--- config.mk ---
export PLATFORM = ihp-sg13g2
export DESIGN_NAME = test2_bist
export DESIGN_NICKNAME = d
export VERILOG_FILES = /design/src/rtl/test2_bist_pkg.sv /design/src/rtl/test2_misr.sv /design/src/rtl/test2_bist.sv
export SDC_FILE = /design/constraint.sdc
export NUM_CORES = 1
export LEC_CHECK = 0
export ABC_AREA = 1
export BUFFER_PORTS_ARGS = -buffer_cell sg13g2_buf_4
export CORE_ASPECT_RATIO = 0.9
export CORE_MARGIN = 35
export CORE_UTILIZATION = 57
export CTS_BUF_LIST = sg13g2_buf_4
export DETAILED_ROUTE_END_ITERATION = 7
export GPL_ROUTABILITY_DRIVEN = 0
export PLACE_DENSITY = 0.8
export REMOVE_ABC_BUFFERS = 1
export SLEW_MARGIN = 25
export SYNTH_ARGS = -nofsm -noshare
export SYNTH_HDL_FRONTEND = slang
export SYNTH_SLANG_ARGS = --single-unit
--- constraint.sdc ---
create_clock -name clk -period 1.2 [get_ports clk]
set_input_delay 0.18 -clock clk [delete_from_list [all_inputs] [get_ports clk]]
set_output_delay 0.18 -clock clk [all_outputs]
set_load 0.005 [all_outputs]
--- src/rtl/test2_bist_pkg.sv ---
// Shared types and constants for the test2 BIST wrapper.
// Build option: TEST2_BIST_ZERO_PATTERN_EN prepends the all-zero pattern (16 patterns instead of 15).
package test2_bist_pkg;

  typedef enum logic [1:0] {
    ST_IDLE,
    ST_RUN,
    ST_CHECK,
    ST_DONE
  } state_e;

  localparam logic [3:0]  LFSR_SEED         = 4'b0001;
  // x^4 + x^3 + 1: feedback = q[3] ^ q[2]
  localparam logic [3:0]  LFSR_TAPS         = 4'b1100;
  localparam logic [15:0] DEFAULT_MISR_POLY = 16'h1021;

`ifdef TEST2_BIST_ZERO_PATTERN_EN
  localparam int unsigned NPATTERNS = 16;
`else
  localparam int unsigned NPATTERNS = 15;
`endif

  function automatic logic [3:0] lfsr_next(input logic [3:0] q);
    return {q[2:0], ^(q & LFSR_TAPS)};
  endfunction

endpackage

--- src/rtl/test2_misr.sv ---
// Multiple-input signature register compacting the test2 response.
// Ports: clk, rst_n (sync, active-low), clr (zero signature), en (absorb data),
//        data[NOUTPUTS] (response), sig[MISR_W] (current signature).
module test2_misr
  import test2_bist_pkg::*;
#(
  parameter int unsigned          MISR_W    = 16,
  parameter logic [MISR_W-1:0]    MISR_POLY = MISR_W'(DEFAULT_MISR_POLY),
  parameter int unsigned          NOUTPUTS  = 1
) (
  input  logic                clk,
  input  logic                rst_n,
  input  logic                clr,
  input  logic                en,
  input  logic [NOUTPUTS-1:0] data,
  output logic [MISR_W-1:0]   sig
);

  logic [MISR_W-1:0] sig_q;
  logic [MISR_W-1:0] sig_d;

  always_comb begin
    sig_d = sig_q;
    if (clr) begin
      sig_d = '0;
    end else if (en) begin
      sig_d = {sig_q[MISR_W-2:0], 1'b0}
            ^ (sig_q[MISR_W-1] ? MISR_POLY : '0)
            ^ MISR_W'(data);
    end
  end

  always_ff @(posedge clk) begin
    if (!rst_n) begin
      sig_q <= '0;
    end else begin
      sig_q <= sig_d;
    end
  end

  assign sig = sig_q;

endmodule

--- src/rtl/test2_bist.sv ---
// BIST wrapper for the combinational test2 block: drives LFSR patterns into
// test2 A..D, compacts Y in a MISR and compares against GOLDEN_SIG.
// Ports: clk, rst_n (sync, active-low), start (level), dut_y (test2 Y),
//        pattern (bit3=A..bit0=D), busy, done, pass (valid with done),
//        signature (live MISR), pattern_index (index of applied pattern).
// Build option: TEST2_BIST_ZERO_PATTERN_EN drives 4'b0000 before the LFSR patterns.
module test2_bist
  import test2_bist_pkg::*;
#(
  parameter int unsigned       NINPUTS    = 4,
  parameter int unsigned       NOUTPUTS   = 1,
  parameter int unsigned       MISR_W     = 16,
  parameter logic [MISR_W-1:0] MISR_POLY  = MISR_W'(DEFAULT_MISR_POLY),
  parameter logic [MISR_W-1:0] GOLDEN_SIG = '0
) (
  input  logic                clk,
  input  logic                rst_n,
  input  logic                start,
  input  logic [NOUTPUTS-1:0] dut_y,
  output logic [NINPUTS-1:0]  pattern,
  output logic                busy,
  output logic                done,
  output logic                pass,
  output logic [MISR_W-1:0]   signature,
  output logic [4:0]          pattern_index
);

  // lfsr_q always holds the pattern that will be driven on the next RUN cycle,
  // so both build variants share the same RUN-state update.
`ifdef TEST2_BIST_ZERO_PATTERN_EN
  localparam logic [3:0] FIRST_PATTERN = '0;
  localparam logic [3:0] FIRST_LFSR    = LFSR_SEED;
`else
  localparam logic [3:0] FIRST_PATTERN = LFSR_SEED;
  localparam logic [3:0] FIRST_LFSR    = lfsr_next(LFSR_SEED);
`endif
  localparam logic [4:0] LAST_INDEX = 5'(NPATTERNS - 1);

  state_e               state_q, state_d;
  logic [NINPUTS-1:0]   pattern_q, pattern_d;
  logic [3:0]           lfsr_q, lfsr_d;
  logic [4:0]           index_q, index_d;
  logic                 busy_q, busy_d;
  logic                 done_q, done_d;
  logic                 pass_q, pass_d;
  logic                 misr_clr;
  logic                 misr_en;

  always_comb begin
    state_d   = state_q;
    pattern_d = pattern_q;
    lfsr_d    = lfsr_q;
    index_d   = index_q;
    busy_d    = busy_q;
    done_d    = done_q;
    pass_d    = pass_q;
    misr_clr  = 1'b0;
    misr_en   = 1'b0;

    unique case (state_q)
      ST_IDLE, ST_DONE: begin
        if (state_q == ST_IDLE) begin
          misr_clr  = 1'b1;
          index_d   = '0;
          pattern_d = '0;
        end
        if (start) begin
          state_d   = ST_RUN;
          misr_clr  = 1'b1;
          index_d   = '0;
          pattern_d = FIRST_PATTERN;
          lfsr_d    = FIRST_LFSR;
          busy_d    = 1'b1;
          done_d    = 1'b0;
          pass_d    = 1'b0;
        end
      end
      ST_RUN: begin
        misr_en = 1'b1;
        index_d = index_q + 5'd1;
        if (index_q == LAST_INDEX) begin
          state_d   = ST_CHECK;
          pattern_d = '0;
        end else begin
          pattern_d = lfsr_q;
          lfsr_d    = lfsr_next(lfsr_q);
        end
      end
      ST_CHECK: begin
        pass_d  = (signature == GOLDEN_SIG);
        done_d  = 1'b1;
        busy_d  = 1'b0;
        state_d = ST_DONE;
      end
      default: state_d = ST_IDLE;
    endcase
  end

  always_ff @(posedge clk) begin
    if (!rst_n) begin
      state_q   <= ST_IDLE;
      pattern_q <= '0;
      lfsr_q    <= LFSR_SEED;
      index_q   <= '0;
      busy_q    <= 1'b0;
      done_q    <= 1'b0;
      pass_q    <= 1'b0;
    end else begin
      state_q   <= state_d;
      pattern_q <= pattern_d;
      lfsr_q    <= lfsr_d;
      index_q   <= index_d;
      busy_q    <= busy_d;
      done_q    <= done_d;
      pass_q    <= pass_d;
    end
  end

  test2_misr #(
    .MISR_W   (MISR_W),
    .MISR_POLY(MISR_POLY),
    .NOUTPUTS (NOUTPUTS)
  ) u_misr (
    .clk  (clk),
    .rst_n(rst_n),
    .clr  (misr_clr),
    .en   (misr_en),
    .data (dut_y),
    .sig  (signature)
  );

  assign pattern       = pattern_q;
  assign busy          = busy_q;
  assign done          = done_q;
  assign pass          = pass_q;
  assign pattern_index = index_q;

endmodule
; Word level (Yosys, flattened, before mapping)
; Index checks and enable logic that the tools add are counted.
[word_totals]
ff_bits = 34
latch_bits = 0
ram_bits = 0
mem_bits_ro = 0
out_inout_bits = 28
memories = 0
[classes]
add_sub_neg = 1
multipliers = 0
n_div = 0
n_lt_le_gt_ge = 0
eq_ne = 8
n_shift = 0
mux = 23
n_bitwise = 3
n_reduce_logical = 11
[ops]
columns = op, count
row1 = $mux 4, 5
row2 = $logic_not 16->1, 1
row3 = $pmux 4 s2, 2
row4 = $xor 16x1->16, 1
row5 = $xor 16x16->16, 1
row6 = $mux 13, 1
row7 = $mux 5, 2
row8 = $pmux 5 s2, 1
row9 = $mux 1, 6
row10 = $ne 2x2->1 const B, 3
row11 = $pmux 1 s2, 3
row12 = $pmux 2 s3, 1
row13 = $reduce_and 2->1, 3
row14 = $add 5x1->5 const B, 1
row15 = $eq 5x4->1 const B, 1
row16 = $eq 2x2->1 const B, 2
row17 = $mux 2, 2
row18 = $reduce_bool 2->1, 2
row19 = $reduce_or 2->1, 2
row20 = $reduce_xor 4->1, 1
row21 = $ne 3x3->1 const B, 1
row22 = $reduce_and 3->1, 1
row23 = $eq 2x1->1 const B, 1
row24 = $logic_not 2->1, 1
row25 = $not 1->1, 1

; Depth between registers and ports, before layout
; Gate-level depths: netlist of the first run.
[logic_depth]
ltp_word = 5
ltp_mapped = 7
mapped_depth_nobuf = 7

; Modules after synthesis
; Synthesis of the first run repeated with hierarchy kept, for this count alone.
[unflattened]
cells_unflattened = 187
area_unflattened_um2 = 3128.0
[by_module_without_submodules]
columns = module, n_inst, cells_each, area_per_inst_um2, seq_area_each_um2
row1 = test2_bist, 1, 111, 1692.8, 881.8
row2 = test2_misr, 1, 76, 1435.2, 783.8

; Worst setup path after synthesis of the first run
; No wires, ideal clock.
[synth_path]
path_kind = reg2reg
from = register state_q[0]
to = register u_misr.sig_q[12] (netlist: u_misr.sig[12])
setup_ns = 0.119
arrival_ns = 0.748
slack_ns = 0.333
path_stages_with_launch = 6
path_buffers = 2
period_less_slack_ns = 0.867
path_cell_list = dfrbpq_1 a21oi_2 o21ai_1 buf_4 buf_16 nor2_2
[synth_between]
elab_chain_len = 5
word_cells_on_any_way = 9
cone_classes = eq/ne: 2 / mux: 4 / reduce/logical: 3
[synth_rtl]
columns = item, line_no
row1 = from (decl), test2_bist.sv:39  ; state_e state_q, state_d;
row2 = from (signal assigned), test2_bist.sv:109  ; state_q <= state_d;
row3 = $logic_not 2->1, "test2_bist.sv:60, test2_bist.sv:62"
row4 = $mux 1, test2_bist.sv:62  ; if (state_q == ST_IDLE) begin
row5 = $mux 1, test2_bist.sv:67  ; if (start) begin
row6 = $mux 1, test2_bist.sv:60  ; unique case (state_q)
row7 = $reduce_or 2->1 (no source line), n/a
row8 = to (signal assigned), test2_misr.sv:37  ; sig_q <= sig_d;
row9 = to (decl), test2_misr.sv:19  ; logic [MISR_W-1:0] sig_q;
; Several ways; a longest one is shown, not always the timed one.
; A chain may end at the register's enable or synchronous reset.

; Final worst setup path of the first run
[layout_path]
from = register state_q[0]
to = register u_misr.sig_q[0] (netlist: u_misr.sig[0])
; The elaborated chain is that of the path after synthesis.

==> results by group, run 1 <==
Status
  – Status: completed

Place
  – IO buf count: 31
  – Post-DP HPWL: ~4.8 mm
  – Placement Cell Area: about 3700 um2

Critical path
  – CP Launch Type: flop
  – RR Startpoint: state_q[0]
  – Critical path's slowest cell: o21ai_1
  – Worst-path fanout max: 7
  – Critical Path End: u_misr.sig[0]
  – Worst r2r path cells: 4
  – Crit path depth: 4
  – Worst-path cell chain: a21oi_2 > o21ai_1 > buf_2 > a221oi_1
  – Bufs and invs on worst path: 1
  – Crit path DAT: 1170 ps
  – Worst setup path startpoint: state_q[0]
  – Reg2reg end: u_misr.sig[0]
  – Critical path type: flop to flop
  – Crit path required time: ~1300 ps
  – Delay-heaviest family, CP: compound AO/OA/AOI/OAI gates
  – Slowest stage delay, CP: 290 ps
  – Reg2Reg Setup Slack: 120 ps
  – CP endpoint kind: flop

Route
  – Initial DRC count: 80
  – Post-route DRC: 0
  – Post-DR vias/cell: between 5 and 6
  – Detail Route Antenna Nets: 0
  – Routed Wire Length: 6.02 mm
  – Drt wl/cell: roughly 22 um
  – DR pass1 iterations: 4
  – Vias: around 1,400

Timing
  – Final min period: 1080 ps
  – Final Setup Violations: 0
  – Max Slew Vio Count: 0
  – Fmax: 929 MHz
  – Max-fanout violation count: 0
  – Skew final: about 6.3 ps
  – Final worst path period share: 89.7%
  – Worst Tran Pin Value: approximately 310 ps
  – RSZ-0062 raised after global routing: no
  – Final hold vios: 0
  – Worst rel slew slack: between 80% and 90%

Yosys
  – Most common cell in the synthesized netlist: nand2_1
  – Syn Std Cell Area: 3020 um2
  – Synth cell count leaders: nand2_1 (43), dfrbpq_1 (34), a21oi_1 (21)
  – Register area share after synthesis: about 55%
  – Syn Area/Cell: ~16 um2
  – Cell count after synthesis: ~190
  – Most used DFF post-synth: dfrbpq_1
  – Top cell type by total area after synthesis: dfrbpq_1
  – Seq cells post-synth: 34
  – Synth Warn #: 1
  – Top cell type's share of synthesized area: between 50% and 60%
  – Cell variety after synth: 23
  – Synth area leaders: dfrbpq_1 (55%), nand2_1 (10%), a21oi_1 (6.3%), a21oi_2 (4.8%), nor2_1 (4.3%)

Clock network
  – CTS Sinks: 34
  – Cts hold-fix bufs: 0
  – CTS tree: done
  – CTS Buf Count: 9
  – CTS root buf: buf_4
  – Worst-path clk slew: ~40 ps
  – Worst skew pair latency: about 220 ps
  – Longest Clk Path Bufs: 2
  – H-tree depth: 3

GRT
  – Largest net degree at the start of global routing: 9
  – First-pass GRT wire length: around 9.1 mm
  – Global Route Usage Sum: 4.05%
  – Initial antenna violation count: 0
  – Grt ovf: 0
  – Vias in the first global route: 1,456

Floorplan
  – # Taps: 0
  – Boundary Pins: 32
  – Core area: 4900 um2
  – Die Y: roughly 140 um
  – Row count: 17
  – Die extent in x: 147 um
  – Die ar.: ~20,000 um2
  – Initial Utilization: between 60% and 70%

Pwr
  – Leakage: roughly 90 nW
  – PwrDens: between 600 and 700 nW/um2
  – Worst VDD drop: roughly 4300 uV

Layout
  – Area grow syn2layout: 27.6%
  – Fin nets: roughly 270
  – Final core occ: just under 80%
  – Antenna diodes: 0
  – Post-route cell area: 3860 um2
  – Share of post-route cells with drive strength above 1: 23.4%

Flow run
  – Max_cap viols: 0

Worst hold path
  – Hold Crit Class: input port to flop
-- cell type report --
| type | count | area, um2 |
|---|---|---|
| clock buffer | 9 | 131 |
| clock inverter | 6 | 32.7 |
| fill | 210 | 1050 |
| inverter | 13 | 76.2 |
| multi-input combinational | 132 | 1170 |
| sequential | 34 | 1670 |
| tie | 34 | 247 |
| timing repair buffer | 41 | 530 |
-- flip-flops by register name, indices dropped and copies added, names as in the netlist --
register,count
busy,1
lfsr_q,4
pass,1
done,1
state_q,2
pattern_index,5
u_misr.sig,16
pattern,4
-- timing repair --
item,4_1_cts,5_1_grt
setup buffers,0,0
gates resized for setup,0,1
endpoints found under the setup margin,0,1
hold endpoints to repair,0,0
-- metrics by stage --
step	setup TNS [ps]	hold slack, ps	setup slack (ps)	instances	power [W]
CTS	0	133	68.3	269	0.00242
detailed placement	0	300	109	254	0.00186
global route	0	125	62.9	269	0.00250
global placement	0	297	184	254	0.00185
finish	0	145	124	269	0.00241
floorplan	-2490	266	-174	213	0.00176
-- worst min-delay path by stage --
stage | to | cells past startpoint | slack [ps] | from
global route | pattern[0] | 3 | 130 | rst_n
detailed placement | pattern[1] | 2 | 300 | pattern[1]
global placement | pattern[1] | 2 | 300 | pattern[1]
CTS | pattern_index[0] | 3 | 130 | rst_n
floorplan | pattern[0] | 2 | 270 | rst_n
finish | pattern[0] | 3 | 140 | rst_n
-- kinds of logic after synthesis --
family,Yosys count,share of synthesized area (%)
AO/OA/AOI/OAI,40,14.2
XOR/XNOR,1,0.480
buffers and inverters,19,5.77
flip-flops,34,55.1
other,1,0.240
AND/OR/NAND/NOR,91,24.2
-- worst reg2reg max path, stage by stage (launching register included) --
cell      delay, ps
dfrbpq_1        270
a21oi_2         120
o21ai_1         290
buf_2           210
a221oi_1         60
-- placed cells by master (no fill, tap or decap) --
cell type  synthesis  final
dfrbpq_1          34     34
a21oi_1           21     21
nand3b_1           1      1
nor3_1             4      4
nand3_1           11     11
buf_2              1      4
nor2_1            18     18
nand2_2            4      4
buf_1              2      6
a21oi_2           10     10
o21ai_1            7      7
inv_1             10     16
nand2b_1           2      2
tiehi              1     34
nor2_2             2      2
nand2_1           43     43
inv_2              3      3
nor2b_1            5      5
a221oi_1           2      2
buf_4              2     40
nand4_1            1      1
xnor2_1            1      1
-- power by group --
group | internal, W | switching [W] | total [W]
Clock | 0.000289 | 0.000270 | 0.000560
Sequential | 0.00159 | 0.0000274 | 0.00162
Combinational | 0.0000873 | 0.000144 | 0.000232
-- metal layers --
layer	share of wire, %	GRT usage (%)	routed length [um]
Metal5	0	0	0
Metal4	2.6	0	154
Metal3	43	6.68	2580
Metal2	55	9.85	3290
Power figures use the tool's default switching activity.
==> run 2: changes to the inputs <==
ABC_AREA = default   (was 1)
==> run 2 against run 1 <==
  * Global-route usage increased by 0.057 points
  * Synthesized cell count shrank 2.2%
  * Cell area fell by 0.56%
  * Sequential power down 4%
  * Sequential cell count is the same
  * Worst setup slack got worse by 11 ps
  * Clock skew fell by 2.0 ps
  * First-iteration DRC count up 68%
  * Routed wire length barely moved
==> results by group, run 2 <==
Yosys
  – Syn Area/Cell: 16.8 um2
  – Most common cell in the synthesized netlist: nand2_1
  – Seq cells post-synth: 34
  – Synth area leaders: dfrbpq_1 (55%), nand2_1 (9.5%), a21oi_1 (8.6%), nor2_1 (3.3%), buf_8 (3.1%)
  – Synth Warn #: 1
  – Synth cell count leaders: nand2_1 (40), dfrbpq_1 (34), a21oi_1 (29)
  – Top cell type by total area after synthesis: dfrbpq_1
  – Top cell type's share of synthesized area: between 50% and 60%
  – Cell count after synthesis: ~180
  – Cell variety after synth: 28
  – Syn Std Cell Area: just over 3000 um2
  – Register area share after synthesis: 54.6%
  – Most used DFF post-synth: dfrbpq_1

Critical path
  – Critical Path End: u_misr.sig[12]
  – Reg2reg end: u_misr.sig[12]
  – Crit path required time: 1290 ps
  – CP endpoint kind: flop
  – Worst r2r path cells: 5
  – Worst-path fanout max: 8
  – Crit path DAT: roughly 1200 ps
  – Worst setup path startpoint: state_q[1]
  – CP Launch Type: flop
  – Reg2Reg Setup Slack: between 100 and 150 ps
  – RR Startpoint: state_q[1]
  – Critical path type: flop to flop

Place
  – DP Cell Count: 246
  – Placement Cell Area: between 3000 and 4000 um2
  – Post-DP HPWL: about 4.9 mm
  – IO buf count: 31

Pwr
  – PwrDens: between 500 and 600 nW/um2
  – Combinational share of power: slightly below 5%
  – Sequential Power Share: 70.2%
  – Sw Share: about 16%
  – Sw Pwr: 0.000345 W
  – Clock power share: about a quarter
  – Worst VDD drop: slightly below 9000 uV
  – Internal power component: around 0.0019 W
  – Leakage: 92.6 nW

GRT
  – First-pass GRT wire length: roughly 9.4 mm
  – Grt ovf: 0
  – Global Route Usage Sum: between 4 and 5%
  – Metal3 Use GR: under 10%
  – GR peak layer: Metal2
  – Vias in the first global route: 1,406
  – Metal4 usage: 0%
  – Metal2 GRT Util: 10.3%
  – Largest net degree at the start of global routing: 9
  – Initial antenna violation count: 0

Route
  – DR pass1 iterations: 4
  – Vias: around 1,400
  – Detail Route Antenna Nets: 0
  – Initial DRC count: 134
  – Metal2 Wirelength: 3.23 mm
  – Post-DR vias/cell: about 5.5
  – Routed Wire Length: ~6.0 mm
  – Metal3 Wirelength: 2.59 mm
  – Post-route DRC: 0
  – Drt wl/cell: roughly 23 um
  – WL Metal4: 202 um

Status
  – Status: completed

Flow run
  – Max_cap viols: 0

Floorplan
  – Die ar.: ~21,000 um2
  – Die Y: ~140 um
  – Core area: slightly below 5000 um2
  – Boundary Pins: 32
  – Die extent in x: around 150 um
  – Row count: 17
  – # Taps: 0
  – Initial Utilization: roughly three fifths

Timing
  – Final worst path period share: 90.6%
  – Worst Tran Pin Value: ~220 ps
  – Fmax: approximately 920 MHz
  – Post-route setup TNS: 0 ps
  – Max-fanout violation count: 0
  – Max Slew Vio Count: 0
  – Final hold vios: 0
  – Final Setup Violations: 0
  – RSZ-0062 raised after global routing: no
  – Final min period: around 1100 ps
  – Worst rel slew slack: roughly 91%
  – Skew final: about 4.2 ps

Layout
  – Area grow syn2layout: 25.6%
  – Max FFs per register: 16
  – Most frequent cells in the layout: nand2_1 (40), buf_4 (40), dfrbpq_1 (34), tiehi (34), a21oi_1 (29)
  – Fin nets: approximately 260
  – Final std cells w/o fill: about 260
  – Share of post-route cells with drive strength above 1: 17.6%
  – Antenna diodes: 0
  – Post-route cell area: roughly 3800 um2

Clock network
  – Setup Buffers After CTS: 0
  – CTS Buf Count: 9
  – Longest Clk Path Bufs: 2
  – CTS root buf: buf_4
  – CTS tree: done
  – Post-CTS Resized: 0
  – CTS Sinks: 34
  – Worst skew pair latency: between 200 and 250 ps
  – H-tree depth: 3
  – Worst-path clk slew: 40 ps
  – Cts hold-fix bufs: 0

Worst hold path
  – Hold Crit Class: input port to flop
-- run 2: cell types whose count changed in the layout (fill, tap and decap cells not counted), sizes merged, moves of 3 or more --
cell,delta
and4,+3
nand3,-6
nor2,-5
inv,-7
nand4,+3
nand2,-7
nor4,+3
-- run 2: final cells by class --
cell class | instances | area, um2
Clock buffer | 9 | 131
Clock inverter | 6 | 32.7
Fill cell | 207 | 1100
Inverter | 6 | 32.7
Multi-Input combinational cell | 129 | 1170
Sequential cell | 34 | 1670
Tie cell | 34 | 247
Timing Repair Buffer | 43 | 553
-- run 2: worst min path at each step --
stage,endpoint,startpoint,slack (ps),cells past startpoint
2_1_floorplan,pattern[0],rst_n,270,2
3_3_place_gp,pattern[1],pattern[1],280,2
3_5_place_dp,pattern[1],pattern[1],290,2
4_1_cts,pattern[0],rst_n,140,3
5_1_grt,pattern[0],rst_n,130,3
6_report,pattern[0],rst_n,140,3
-- run 2: layer usage --
layer   share of wire [%]  vias up
Metal3                 43       43
Metal1                  -      763
Metal4                3.4        0
Metal5                  0        -
Metal2                 54      620
-- run 2: power by group through the flow --
stage	logic, W	registers (W)	clock network (W)
final	0.000110	0.00156	0.000555
after global routing	0.000122	0.00156	0.000615
after CTS	0.000108	0.00156	0.000573
after detailed placement	0.000108	0.00158	0
after global placement	0.000105	0.00158	0
after floorplan	0.0000559	0.00158	0
-- run 2: kinds of logic (layout without fill, tap and decap cells) --
group	count (synthesis)	after routing	share of synthesized area (%)
other cells	1	34	0.238
buf+inv	18	64	6.78
flops	34	34	54.6
simple gates	84	84	23.5
compound gates	40	40	12.5
xor+xnor	5	5	2.38
-- run 2: stage by stage --
step                utilization, %  hold WS [ps]  setup WS, ps  total power, W
floorplan                        -           267           155         0.00163
global placement              74.4           281           215         0.00168
detailed placement            74.4           287           131         0.00169
CTS                           77.7           139           113         0.00224
global route                  77.7           133          27.4         0.00230
finish                        77.7           145           113         0.00223
-- run 2: worst max-delay path, cell delays in order (launching register included) --
cell      delay, ps
dfrbpq_1        240
nor2b_2         170
a21oi_1          50
nand2b_1        180
buf_1           190
nor3_2          120
